<file path="src/rtl/data_mem_alt.sv">
// Simple dual-port RAM with registered read data, one-cycle latency.
// A per-entry valid bitmap makes every location read as zero after reset until it is first written.
module data_mem_alt #(
    parameter int unsigned DATA_WIDTH = 16,
    parameter int unsigned ADDR_WIDTH = 3
) (
    input  logic                  clk,
    input  logic                  reset,
    input  logic                  wr_en,
    input  logic                  rd_en,
    input  logic [ADDR_WIDTH-1:0] wr_addr,
    input  logic [ADDR_WIDTH-1:0] rd_addr,
    input  logic [DATA_WIDTH-1:0] wr_data,
    output logic [DATA_WIDTH-1:0] rd_data
);

    localparam int unsigned DEPTH = 2 ** ADDR_WIDTH;

    logic [DATA_WIDTH-1:0] mem [DEPTH];
    logic [DEPTH-1:0]      valid;
    logic                  collide;
    logic [DATA_WIDTH-1:0] rd_next;

    // Array is deliberately not reset; the valid bitmap masks stale contents.
    always_ff @(posedge clk) begin
        if (!reset && wr_en) begin
            mem[wr_addr] <= wr_data;
        end
    end

    always_ff @(posedge clk or posedge reset) begin
        if (reset) begin
            valid <= '0;
        end else if (wr_en) begin
            valid[wr_addr] <= 1'b1;
        end
    end

    // Write-first on a same-address collision: forward the incoming word.
    always_comb begin
        collide = wr_en && (wr_addr == rd_addr);
        rd_next = '0;
        if (collide) begin
            rd_next = wr_data;
        end else if (valid[rd_addr]) begin
            rd_next = mem[rd_addr];
        end
    end

    always_ff @(posedge clk or posedge reset) begin
        if (reset) begin
            rd_data <= '0;
        end else if (rd_en) begin
            rd_data <= rd_next;
        end
    end

endmodule

</file>
<file path="config.mk">
export PLATFORM = asap7
export DESIGN_NAME = data_mem_alt
export DESIGN_NICKNAME = d
export VERILOG_FILES = /design/src/rtl/data_mem_alt.sv
export SDC_FILE = /design/constraint.sdc
export NUM_CORES = 1
export LEC_CHECK = 0
export BUFFER_PORTS_ARGS = -buffer_cell BUFx2_ASAP7_75t_R
export CAP_MARGIN = 25
export CORE_UTILIZATION = 56
export CORNER = TC
export DETAILED_ROUTE_END_ITERATION = 16
export HOLD_SLACK_MARGIN = 3.0
export PLACE_DENSITY = 0.88
export SYNTH_ARGS = -nofsm -noshare
export SYNTH_HDL_FRONTEND = slang
export SYNTH_SLANG_ARGS = --single-unit
</file>
<file path="constraint.sdc">
# times in ps, capacitances in fF
create_clock -name clk -period 320 [get_ports clk]
set_input_delay 32 -clock clk [delete_from_list [all_inputs] [get_ports clk]]
set_output_delay 32 -clock clk [all_outputs]
set_load 1 [all_outputs]
</file>
### Word level (Yosys, flattened, before mapping)

Memories as Yosys holds them, arrays and structs flattened.
Cells that the tools add are included.

* bits in registers: 24
* memory bits (writable): 128
* memories kept: 1

Memory list
* mem: depth 8, bits a word 16, read ports 1, clocked after memory_dff 0, write ports 1, RTL line 19 `logic [DATA_WIDTH-1:0] mem [DEPTH];`

* magnitude comparators: 3
* equality and inequality tests: 1
* multiplexer cells: 8
* bitwise logic cells: 1
* reductions and logical operators: 4

Operators by type and width (number)
* two-way mux 16 bit: 2
* < comparator 3 x 4 -> 1 bit, second input constant: 2
* bitwise OR 8 bit: 1
* two-way mux 1 bit: 4
* binary-select mux 1 bit (select 3 bit): 1
* demux 1 bit (select 3 bit): 1
* equality test 3 bit: 1
* greater-or-equal comparator 3 x 1 -> 1 bit, second input constant: 1
* logical AND 1 bit: 3
* zero test 1 bit: 1

### Logic depth before layout (Yosys ltp)

Gate-level depths: netlist of the first run.

* depth after elaboration: 5
* gate-level depth with buffers: 8

### Worst setup path before layout of the first run

OpenSTA, ideal clock, no wires.

* path type: input to register
* from: in reset
* to: mem mem[5][1]
* setup time: 5.9 ps
* data arrival time: 251.4 ps
* setup slack: 62.7 ps
* cell stages on the path: 5
* path buffers: 1
* cells stage by stage: INVx1 AND3x1 BUFx2 NOR2x1 AO21x1

* longest elaborated chain between the ends: 4

RTL lines
* start, declared: RTL line 8 `input logic reset,`
* zero test 1 bit (no source line)
* logical AND 1 bit: RTL line 26 `if (!reset && wr_en) begin`
* two-way mux 1 bit: RTL line 26
* two-way mux 1 bit (implied by the code): RTL line 27 `mem[wr_addr] <= wr_data;`
* end, declared: RTL line 19

Every way passes these cells.

### Worst setup path after layout of the first run

* from: reg valid[7]
* to: reg rd_data[1]

* longest elaborated chain between the ends: 4

RTL lines
* start, declared: RTL line 20 `logic [DEPTH-1:0] valid;`
* start signal, assigned: RTL line 33 `valid <= '0;`
* start signal, assigned by index: RTL line 35 `valid[wr_addr] <= 1'b1;`
* binary-select mux 1 bit (select 3 bit): RTL line 45 `end else if (valid[rd_addr]) begin`
* two-way mux 1 bit (implied by the code): RTL line 45
* two-way mux 16 bit: RTL line 45
* two-way mux 16 bit: RTL line 43 `if (collide) begin`
* end signal, assigned: RTL line 54 `rd_data <= rd_next;`
* end, declared: RTL line 14 `output logic [DATA_WIDTH-1:0] rd_data`

Every way passes these cells. The select of a mux whose other input is x is not followed.
A chain may end at the register's enable or synchronous reset.

==> results of run 1 <==
## cell usage after synthesis
cell and instances:
AOI221x1 1, DFFASRHQNx1 24, NOR2x1 66, AND3x1 4, AO21x1 70, TIEHIx1 1, NAND2x1 131, BUFx2 63
OAI21x1 3, AO221x2 10, AOI211x1 1, OA211x2 65, XNOR2x2 1, AND2x2 7, BUFx6f 8, DFFHQNx1 128
XNOR2x1 2, OR5x1 1, AO221x1 6, AND5x1 16, INVx2 2, BUFx4f 1, AND4x1 1, INVx1 91
OR3x1 38, OA21x2 65
## registers in the layout, indices dropped and copies added (netlist names)
signal	flops
valid	8
rd_data	16
mem	128
## report_power, final
part / internal, mW / switching [mW]
Sequential: 0.746 / 0.0892
Combinational: 0.237 / 0.160
Clock: 0.412 / 0.223
Total: 1.40 / 0.472
## through the flow
stage	power, mW	worst slack, ps	utilization
6_report	1.87	44.9	0.643
5_1_grt	1.91	43.0	0.643
3_3_place_gp	1.23	29.7	0.585
2_1_floorplan	1.18	62.7	-
3_5_place_dp	1.23	29.0	0.585
4_1_cts	1.87	52.2	0.643
## cell type report
| cell class | count | share of cell area |
|---|---|---|
| clock buffers | 28 | 0.0525 |
| clock inverters | 4 | 0.00296 |
| inverters | 93 | 0.0347 |
| multi-input cells | 488 | 0.404 |
| flip-flops and latches | 152 | 0.393 |
| well taps | 100 | 0.0247 |
| tie cells | 24 | 0.00889 |
| repair buffers | 119 | 0.0797 |
## worst reg2reg max path, stage delays in order (launching register included)
cell and delay (ps):
DFFASRHQNx1 66, NAND2x1 19, OA211x2 28, OR3x1 61, AND5x1 57, AO221x2 24
## worst paths after layout
check / startpoint / endpoint / slack [ps]
max: valid[7] / rd_data[1] / 45
min: wr_data[9] / rd_data[9] / 10
max reg2reg: valid[7] / rd_data[1] / 45
min reg2reg: valid[2] / valid[2] / 59
max in group asynchronous: reset / rd_data[12] / 247
min in group asynchronous: reset / rd_data[7] / 18
## cell usage in the layout (no fill, tap or decap)
master | netlist | final
NAND2x1 | 131 | 131
OR5x1 | 1 | 1
INVx3 | 0 | 2
AO221x2 | 10 | 10
AND4x1 | 1 | 1
BUFx3 | 0 | 15
AO21x1 | 70 | 70
OAI21x1 | 3 | 3
BUFx4f | 1 | 1
TIEHIx1 | 1 | 24
DFFASRHQNx1 | 24 | 24
BUFx4 | 0 | 2
OA21x2 | 65 | 65
INVx1 | 91 | 91
INVx5 | 0 | 2
BUFx2 | 63 | 99
INVx2 | 2 | 2
AO221x1 | 6 | 6
AND2x2 | 7 | 7
DFFHQNx1 | 128 | 128
XNOR2x1 | 2 | 2
NOR2x1 | 66 | 66
AND3x1 | 4 | 4
OA211x2 | 65 | 65
AND5x1 | 16 | 16
OR3x1 | 38 | 38
BUFx24 | 0 | 4
BUFx6f | 8 | 5
AOI221x1 | 1 | 1
XNOR2x2 | 1 | 1
BUFx10 | 0 | 21
AOI211x1 | 1 | 1
## metal layers
metal,GRT usage,part of all wire,vias up
M5,0.0281,0.027,0
M7,0,0,-
M6,0,0,0
M4,0.0270,0.14,61
M1,-,-,2830
M3,0.208,0.47,522
M2,0.263,0.36,3936
## cell families (layout without fill, tap and decap cells)
group                  after synthesis  count (layout)  synth area share
AO/OA/AOI/OAI                      221             221             0.226
XOR/XNOR                             3               3           0.00490
buffers and inverters              165             244            0.0958
flip-flops                         152             152             0.446
other                                1              24          0.000420
AND/OR/NAND/NOR                    264             264             0.227
==> results.json, run 1 <==
{
  "io_pins": 42,
  "crit_buf_inv": 0,
  "drive_gt1_frac": 0.331,
  "drv_cap": 0,
  "cts_setup_buffers": 0,
  "cp-end-kind": "register",
  "dp.cells": 919,
  "dieArea_sq_um": 244,
  "whs_ps": 9.70,
  "overflow": 0,
  "place_congestion": 0.601,
  "maxSlewHeadroom": 0.631,
  "cts_tree": "built",
  "place_area_sq_um": 107,
  "drv_slew": 0,
  "hold_buffers": 56,
  "path_delay_family": "simple AND/OR/NAND/NOR gates",
  "seqCellArea_sq_um": 46.4,
  "grt_setup_unrepaired": "false",
  "n_antenna_cell": 0,
  "first_pass_iters": 4,
  "skew_ps": 5.98,
  "yosys.area.top_type_share": 0.359,
  "avgSynthCellArea_sq_um": 0.129,
  "cts_sinks": 152,
  "hpwl_mm": 1.32,
  "wirelength_mm": 2.12,
  "syn2layout_area_growth_pct": 13.5,
  "dieHeight_microns": 15.6,
  "wl_per_cell_microns": 2.10,
  "grt_pass1_wl_mm": 3.34,
  "setup_violations": 0,
  "rows": 50,
  "crit_path_cell_trace": "NAND2x1, OA211x2, OR3x1, AND5x1, AO221x2",
  "start_util": 0.567,
  "leakage_nw": 93.1,
  "multi_input_area_sq_um": 47.7,
  "cts_htree_levels": 4,
  "drc": 0,
  "post_cts_resized": 0,
  "clk_latency_ps": 86,
  "crit_path_start_kind": "register",
  "cts-buffers-inserted": 17,
  "drt-vias-per-instance": 7.29,
  "clockRootBuffer": "BUFx4",
  "path_depth": 5,
  "synth.distinct_cells": 26,
  "max_slew.worst_pin.slew_ps": 118,
  "hp-class": "primary input to register",
  "cp.arrival_ps": 339,
  "hold_viol": 0,
  "port_buffers": 41,
  "grt_max_degree": 59,
  "required_ps": 384,
  "ant_nets": 0,
  "timing.final.crit_share": 0.860,
  "syn_inst": 806,
  "fin_cells": 1008,
  "ir_drop_mv": 4.61,
  "fp.dieW_microns": 15.6,
  "design.core.area_sq_um": 184,
  "yosysTopAreaCell": "DFFHQNx1",
  "wl_m4_microns": 297,
  "fin_nets": 921,
  "synth_seq_cells": 152,
  "grt_pass1_vias": 6618,
  "crit_path_top_delay_cell": "DFFASRHQNx1",
  "holdPathStages": 4,
  "p_per_area_nw_per_um2": 15800,
  "crit_type": "register to register",
  "yosys_warnings": 1,
  "cts_buffer_depth": 2,
  "crit_fanout": 16,
  "m2_length_microns": 772,
  "synth_area_leaders": "DFFHQNx1 (36%), NAND2x1 (11%), DFFASRHQNx1 (8.7%)",
  "clk_pin_slew_ps": 16,
  "vias": 7349,
  "status": "complete, no violations",
  "m3WireLength_microns": 993,
  "r2r_cells": 5,
  "yosysSeqAreaShare": 0.446,
  "setup-tns-final_ps": 0,
  "slowest_delay_ps": 66,
  "clock.fmax_mhz": 3640,
  "min_period_ps": 275,
  "nFillCells": 875,
  "first_iter_violations": 218,
  "finalInstanceArea_sq_um": 118,
  "syn-cell-area_sq_um": 104,
  "track_usage": 0.108
}
No activity file was read; power rests on OpenSTA's default activity.
==> run 2, diff against run 1 <==
--- a/config.mk
+++ b/config.mk
@@ -9,7 +9,9 @@
 export CAP_MARGIN = 25
 export CORE_UTILIZATION = 56
 export CORNER = TC
+export CTS_BUF_LIST = BUFx8_ASAP7_75t_R BUFx16f_ASAP7_75t_R
 export DETAILED_ROUTE_END_ITERATION = 16
+export GPL_ROUTABILITY_DRIVEN = 0
 export HOLD_SLACK_MARGIN = 3.0
 export PLACE_DENSITY = 0.88
 export SYNTH_ARGS = -nofsm -noshare
==> run 2 against run 1 <==
Count of clock-buffer cells in the layout down 6. Setup slack gained 1.9 ps. Critical path depth stayed put. Cell count fell by 3.0%. Sequential power hardly changed. Clock power rose by 11%. Sequential share of layout area up 0.44 points. Maximum frequency increased by 0.70%. Critical endpoint unchanged. Largest power group unchanged.
==> results.json, run 2 (synthesis gave the netlist of run 1 again) <==
{
  "p_total_mw": 1.94,
  "timing.final.crit_share": 0.854,
  "grt_pass1_vias": 6418,
  "final_cell_mix": "NAND2x1 (131), DFFHQNx1 (128), INVx1 (93)",
  "syn2layout_area_growth_pct": 12.2,
  "intPower_mw": 1.44,
  "drive_gt1_frac": 0.306,
  "cts-buffers-inserted": 17,
  "cp-end-kind": "register",
  "first_pass_iters": 4,
  "wl_per_cell_microns": 2.12,
  "io_pins": 42,
  "first_iter_violations": 189,
  "rows": 50,
  "wirelength_mm": 2.07,
  "max_slew.worst_pin.slew_ps": 122,
  "min_period_ps": 273,
  "post-place-ws_ps": 29.0,
  "crit_path_top_delay_cell": "DFFASRHQNx1",
  "switchingPower_mw": 0.498,
  "grt_setup_unrepaired": "false",
  "drv_cap": 0,
  "m3WireLength_microns": 990,
  "slowest_delay_ps": 65,
  "n_antenna_cell": 0,
  "fin_nets": 891,
  "cts_htree_levels": 4,
  "overflow": 0,
  "clock.fmax_mhz": 3660,
  "mostFrequentLayoutCell": "NAND2x1",
  "leakage_nw": 92.6,
  "vias": 7154,
  "cts_sinks": 152,
  "cp.arrival_ps": 329,
  "largest_reg_flops": 128,
  "design.core.area_sq_um": 184,
  "setup-tns-final_ps": 0,
  "top_register": "mem",
  "crit_type": "register to register",
  "seqPwrFrac": 0.433,
  "crit_fanout": 16,
  "cts_setup_buffers": 0,
  "start_util": 0.567,
  "nFillCells": 863,
  "drc": 0,
  "cts_tree": "built",
  "wl_m4_microns": 280,
  "status": "complete, no violations",
  "drt-vias-per-instance": 7.31,
  "crit_path_cell_trace": "NAND2x1, OA211x2, OR3x1, AND5x1, AO221x2",
  "track_usage": 0.105,
  "maxSlewHeadroom": 0.619,
  "hold_viol": 0,
  "hp-class": "primary input to register",
  "crit_path_start_kind": "register",
  "grt_pass1_wl_mm": 3.25,
  "fp.dieW_microns": 15.6,
  "combPwrFrac": 0.202,
  "required_ps": 376,
  "ant_nets": 0,
  "cts_buffer_depth": 2,
  "clk_latency_ps": 78,
  "post-route-util": 0.636,
  "skew_ps": 5.96,
  "m2_length_microns": 755,
  "dieHeight_microns": 15.6,
  "setup_ws_ps": 46.8,
  "switching_share": 0.257,
  "clockRootBuffer": "BUFx8",
  "setup_violations": 0,
  "whs_ps": 6.86,
  "ir_drop_mv": 5.82,
  "p_per_area_nw_per_um2": 16600,
  "reg.largest.list": "mem x128, rd_data x16, valid x8",
  "grt_max_degree": 59,
  "drv_slew": 0,
  "port_buffers": 41,
  "clkPwrFrac": 0.365,
  "hpwl_mm": 1.32,
  "dieArea_sq_um": 244,
  "clk_pin_slew_ps": 13
}
run 2: cell types whose count changed in the layout (fill, tap and decap cells not counted):
cell	previous run	this run
INVx2	2	6
BUFx8	0	2
BUFx4f	1	0
BUFx10	21	1
BUFx24	4	0
BUFx16f	0	20
BUFx4	2	1
INVx1	91	93
BUFx2	99	67
run 2: area by class of cell:
type	count	area, sq um	share of cell area
inverters	93	4.10	0.0351
repair buffers	89	7.23	0.0619
clock buffers	22	6.77	0.0579
multi-input cells	488	47.7	0.408
well taps	100	2.92	0.0250
clock inverters	10	0.671	0.00574
flip-flops and latches	152	46.4	0.397
tie cells	24	1.05	0.00899
run 2: worst max-delay path: cells and delay by family, from the launching register on:
kind | cells | cell delay [ps]
AO/OA/AOI/OAI | 2 | 51
flip-flops | 1 | 65
AND/OR/NAND/NOR | 3 | 134
run 2: routing by layer:
| layer | GRT usage | share of wire |
|---|---|---|
| M7 | 0 | 0.0019 |
| M6 | 0 | 0 |
| M5 | 0.0244 | 0.020 |
| M4 | 0.0327 | 0.14 |
| M3 | 0.206 | 0.48 |
| M2 | 0.251 | 0.36 |
run 2: power groups by stage:
stage / clock (mW) / sequential, mW / combinational (mW)
after floorplan: 0 / 0.843 / 0.340
after global placement: 0 / 0.850 / 0.376
after detailed placement: 0 / 0.851 / 0.381
after CTS: 0.708 / 0.839 / 0.389
after global routing: 0.728 / 0.846 / 0.410
final: 0.707 / 0.839 / 0.391
run 2: worst paths after layout:
check / cells past startpoint / endpoint / slack, ps / from
worst min-delay path: 3 / mem[5][2] / 7 / wr_data[2]
worst max register to register: 5 / rd_data[1] / 47 / valid[7]
worst max-delay path: 5 / rd_data[1] / 47 / valid[7]
min in group asynchronous: 5 / rd_data[7] / 20 / reset
max in group asynchronous: 6 / rd_data[1] / 221 / reset
worst min register to register: 1 / valid[0] / 61 / valid[0]
run 2: through the flow:
step,instances,area (sq um)
after floorplan,829,105
after global placement,919,107
after detailed placement,919,107
after CTS,975,117
after global routing,978,117
final,978,117
run 2: repair_timing:
action | 4_1_cts | 5_1_grt
resized for setup | 0 | 0
hold buffers | 24 | 3
endpoints found under the hold margin | 149 | 4
==> run 3, diff against run 2 <==
--- a/config.mk
+++ b/config.mk
@@ -5,7 +5,7 @@
 export SDC_FILE = /design/constraint.sdc
 export NUM_CORES = 1
 export LEC_CHECK = 0
-export BUFFER_PORTS_ARGS = -buffer_cell BUFx2_ASAP7_75t_R
+export BUFFER_PORTS_ARGS = -buffer_cell BUFx4_ASAP7_75t_R
 export CAP_MARGIN = 25
 export CORE_UTILIZATION = 56
 export CORNER = TC
==> constraint.sdc (replaced) <==
# times in ps, capacitances in fF
create_clock -name clk -period 340 [get_ports clk]
set_input_delay 34 -clock clk [delete_from_list [all_inputs] [get_ports clk]]
set_output_delay 34 -clock clk [all_outputs]
set_load 1 [all_outputs]
==> run 3 against run 2 <==
Cell count decreased by 0.41%. Register-to-register slack improved by 31 ps. Routed wire length up 1.9%. Sequential cell count stayed put. Maximum frequency is 4.3% higher. Setup slack better by 31 ps. Die area unchanged. Hold slack worse by 0.69 ps. Critical path type unchanged.
==> results.json, run 3 (synthesis gave the netlist of run 1 again) <==
{
  "skew_ps": 13.3,
  "clk_latency_ps": 83,
  "cts_tree": "built",
  "cts_setup_buffers": 0,
  "track_usage": 0.108,
  "seqPwrFrac": 0.428,
  "ir_drop_mv": 5.24,
  "wl_per_cell_microns": 2.17,
  "drv_slew": 0,
  "n_antenna_cell": 0,
  "intPower_mw": 1.35,
  "combPwrFrac": 0.206,
  "fin_cells": 974,
  "setup_ws_ps": 78.0,
  "nFillCells": 871,
  "status": "complete, no violations",
  "p_total_mw": 1.84,
  "drc": 0,
  "p_per_area_nw_per_um2": 15600,
  "cp-end-kind": "register",
  "crit_type": "register to register",
  "drt-vias-per-instance": 7.48,
  "worstHoldStart": "wr_addr[1]",
  "wirelength_mm": 2.11,
  "largest_reg_flops": 128,
  "cts-buffers-inserted": 17,
  "drive_gt1_frac": 0.304,
  "m3WireLength_mm": 1.02,
  "dieHeight_microns": 15.6,
  "rows": 50,
  "switching_share": 0.269,
  "clkPwrFrac": 0.366,
  "hp-class": "primary input to register",
  "syn2layout_area_growth_pct": 13.7,
  "slowest_delay_ps": 62,
  "hpwl_mm": 1.29,
  "rr_endpoint": "rd_data[8]",
  "overflow": 0,
  "maxSlewHeadroom": 0.492,
  "place_area_sq_um": 109,
  "r2r_start": "valid[3]",
  "timing.final.crit_share": 0.770,
  "grt_pass1_vias": 6494,
  "grt_setup_unrepaired": "false",
  "cp.arrival_ps": 315,
  "cts_htree_levels": 4,
  "drv_cap": 0,
  "cts_sinks": 152,
  "dr.max_layer_used": "M5",
  "first_pass_iters": 4,
  "dp.cells": 920,
  "clockRootBuffer": "BUFx8",
  "ant_nets": 0,
  "required_ps": 393,
  "post_cts_resized": 0,
  "max_slew.worst_pin.slew_ps": 163,
  "fp.dieW_microns": 15.6,
  "crit_path_cell_trace": "AND2x2, AO21x1, AOI221x1, BUFx3, AND5x1, AO221x2",
  "hold_viol": 0,
  "start_util": 0.567,
  "ff2ff_setup_slack_ps": 78,
  "finalInstanceArea_sq_um": 118,
  "crit_path_top_delay_cell": "DFFASRHQNx1",
  "first_iter_violations": 218,
  "crit_fanout": 16,
  "grt_max_degree": 33,
  "wl_m4_microns": 300,
  "dieArea_sq_um": 244,
  "grt_pass1_wl_mm": 3.33,
  "hold_buffers": 19,
  "setup-tns-final_ps": 0,
  "design.core.area_sq_um": 184,
  "fin_nets": 887,
  "clk_pin_slew_ps": 14,
  "path_delay_family": "simple AND/OR/NAND/NOR gates",
  "hold_path_end": "valid[4]",
  "holdPathStages": 3,
  "setup_violations": 0,
  "switchingPower_mw": 0.495,
  "crit_path_start_kind": "register",
  "top_register": "mem",
  "m2_length_microns": 754,
  "leakage_nw": 94.1,
  "vias": 7284,
  "min_period_ps": 262,
  "reg.largest.list": "mem x128, rd_data x16, valid x8",
  "io_pins": 42,
  "crit_buf_inv": 1,
  "port_buffers": 41,
  "clock.fmax_mhz": 3820,
  "cts_buffer_depth": 2,
  "mostFrequentLayoutCell": "NAND2x1",
  "post-place-ws_ps": 56.6,
  "r2r_cells": 6,
  "final_cell_mix": "NAND2x1 (131), DFFHQNx1 (128), INVx1 (92)"
}
[run 3: changes by cell type in the layout (fill, tap and decap cells not counted), moves of 2 or more]
cell / previous run / this run
CKINVDCx6p67: 0 / 2
INVx3: 2 / 0
BUFx2: 67 / 22
INVx2: 6 / 3
INVx5: 2 / 6
BUFx4: 1 / 41
[run 3: how the worst max path moves through the flow]
stage,startpoint,to,slack (ps),cells past startpoint
final,valid[3],rd_data[8],78,6
after global routing,valid[3],rd_data[7],72,6
after CTS,valid[3],rd_data[7],85,6
after detailed placement,rd_addr[1],rd_data[0],57,7
after global placement,rd_addr[1],rd_data[5],58,7
after floorplan,reset,mem[5][1],81,5
[run 3: routing by layer]
metal  vias to the layer above  track usage
M4                          37       0.0359
M3                         532        0.208
M1                        2761            -
M6                           0            0
M7                           -            0
M2                        3954        0.260
M5                           0       0.0228
[run 3: area by class of cell]
cell class / instances / area [sq um] / area share
tap: 100 / 2.92 / 0.0246
clock inverter: 12 / 1.85 / 0.0156
clock buffer: 20 / 6.27 / 0.0530
tie: 24 / 1.05 / 0.00887
timing repair buffer: 85 / 8.06 / 0.0681
multi-input combinational: 488 / 47.7 / 0.403
sequential: 152 / 46.4 / 0.392
inverter: 93 / 4.10 / 0.0346
[run 3: power groups by stage]
stage | combinational, mW | clock [mW] | sequential, mW
after CTS | 0.377 | 0.673 | 0.790
after detailed placement | 0.370 | 0 | 0.801
after floorplan | 0.320 | 0 | 0.794
after global placement | 0.364 | 0 | 0.800
after global routing | 0.397 | 0.691 | 0.795
final | 0.379 | 0.673 | 0.789
[run 3: stage by stage]
stage | util | hold slack [ps]
2_1_floorplan | - | 47.2
3_3_place_gp | 0.591 | 55.5
3_5_place_dp | 0.591 | 55.6
4_1_cts | 0.643 | 3.42
5_1_grt | 0.644 | 4.41
6_report | 0.644 | 6.18
[run 3: tightest hold or removal path: stages]
cell and delay, ps:
BUFx4 25, OR3x1 30, OAI21x1 13
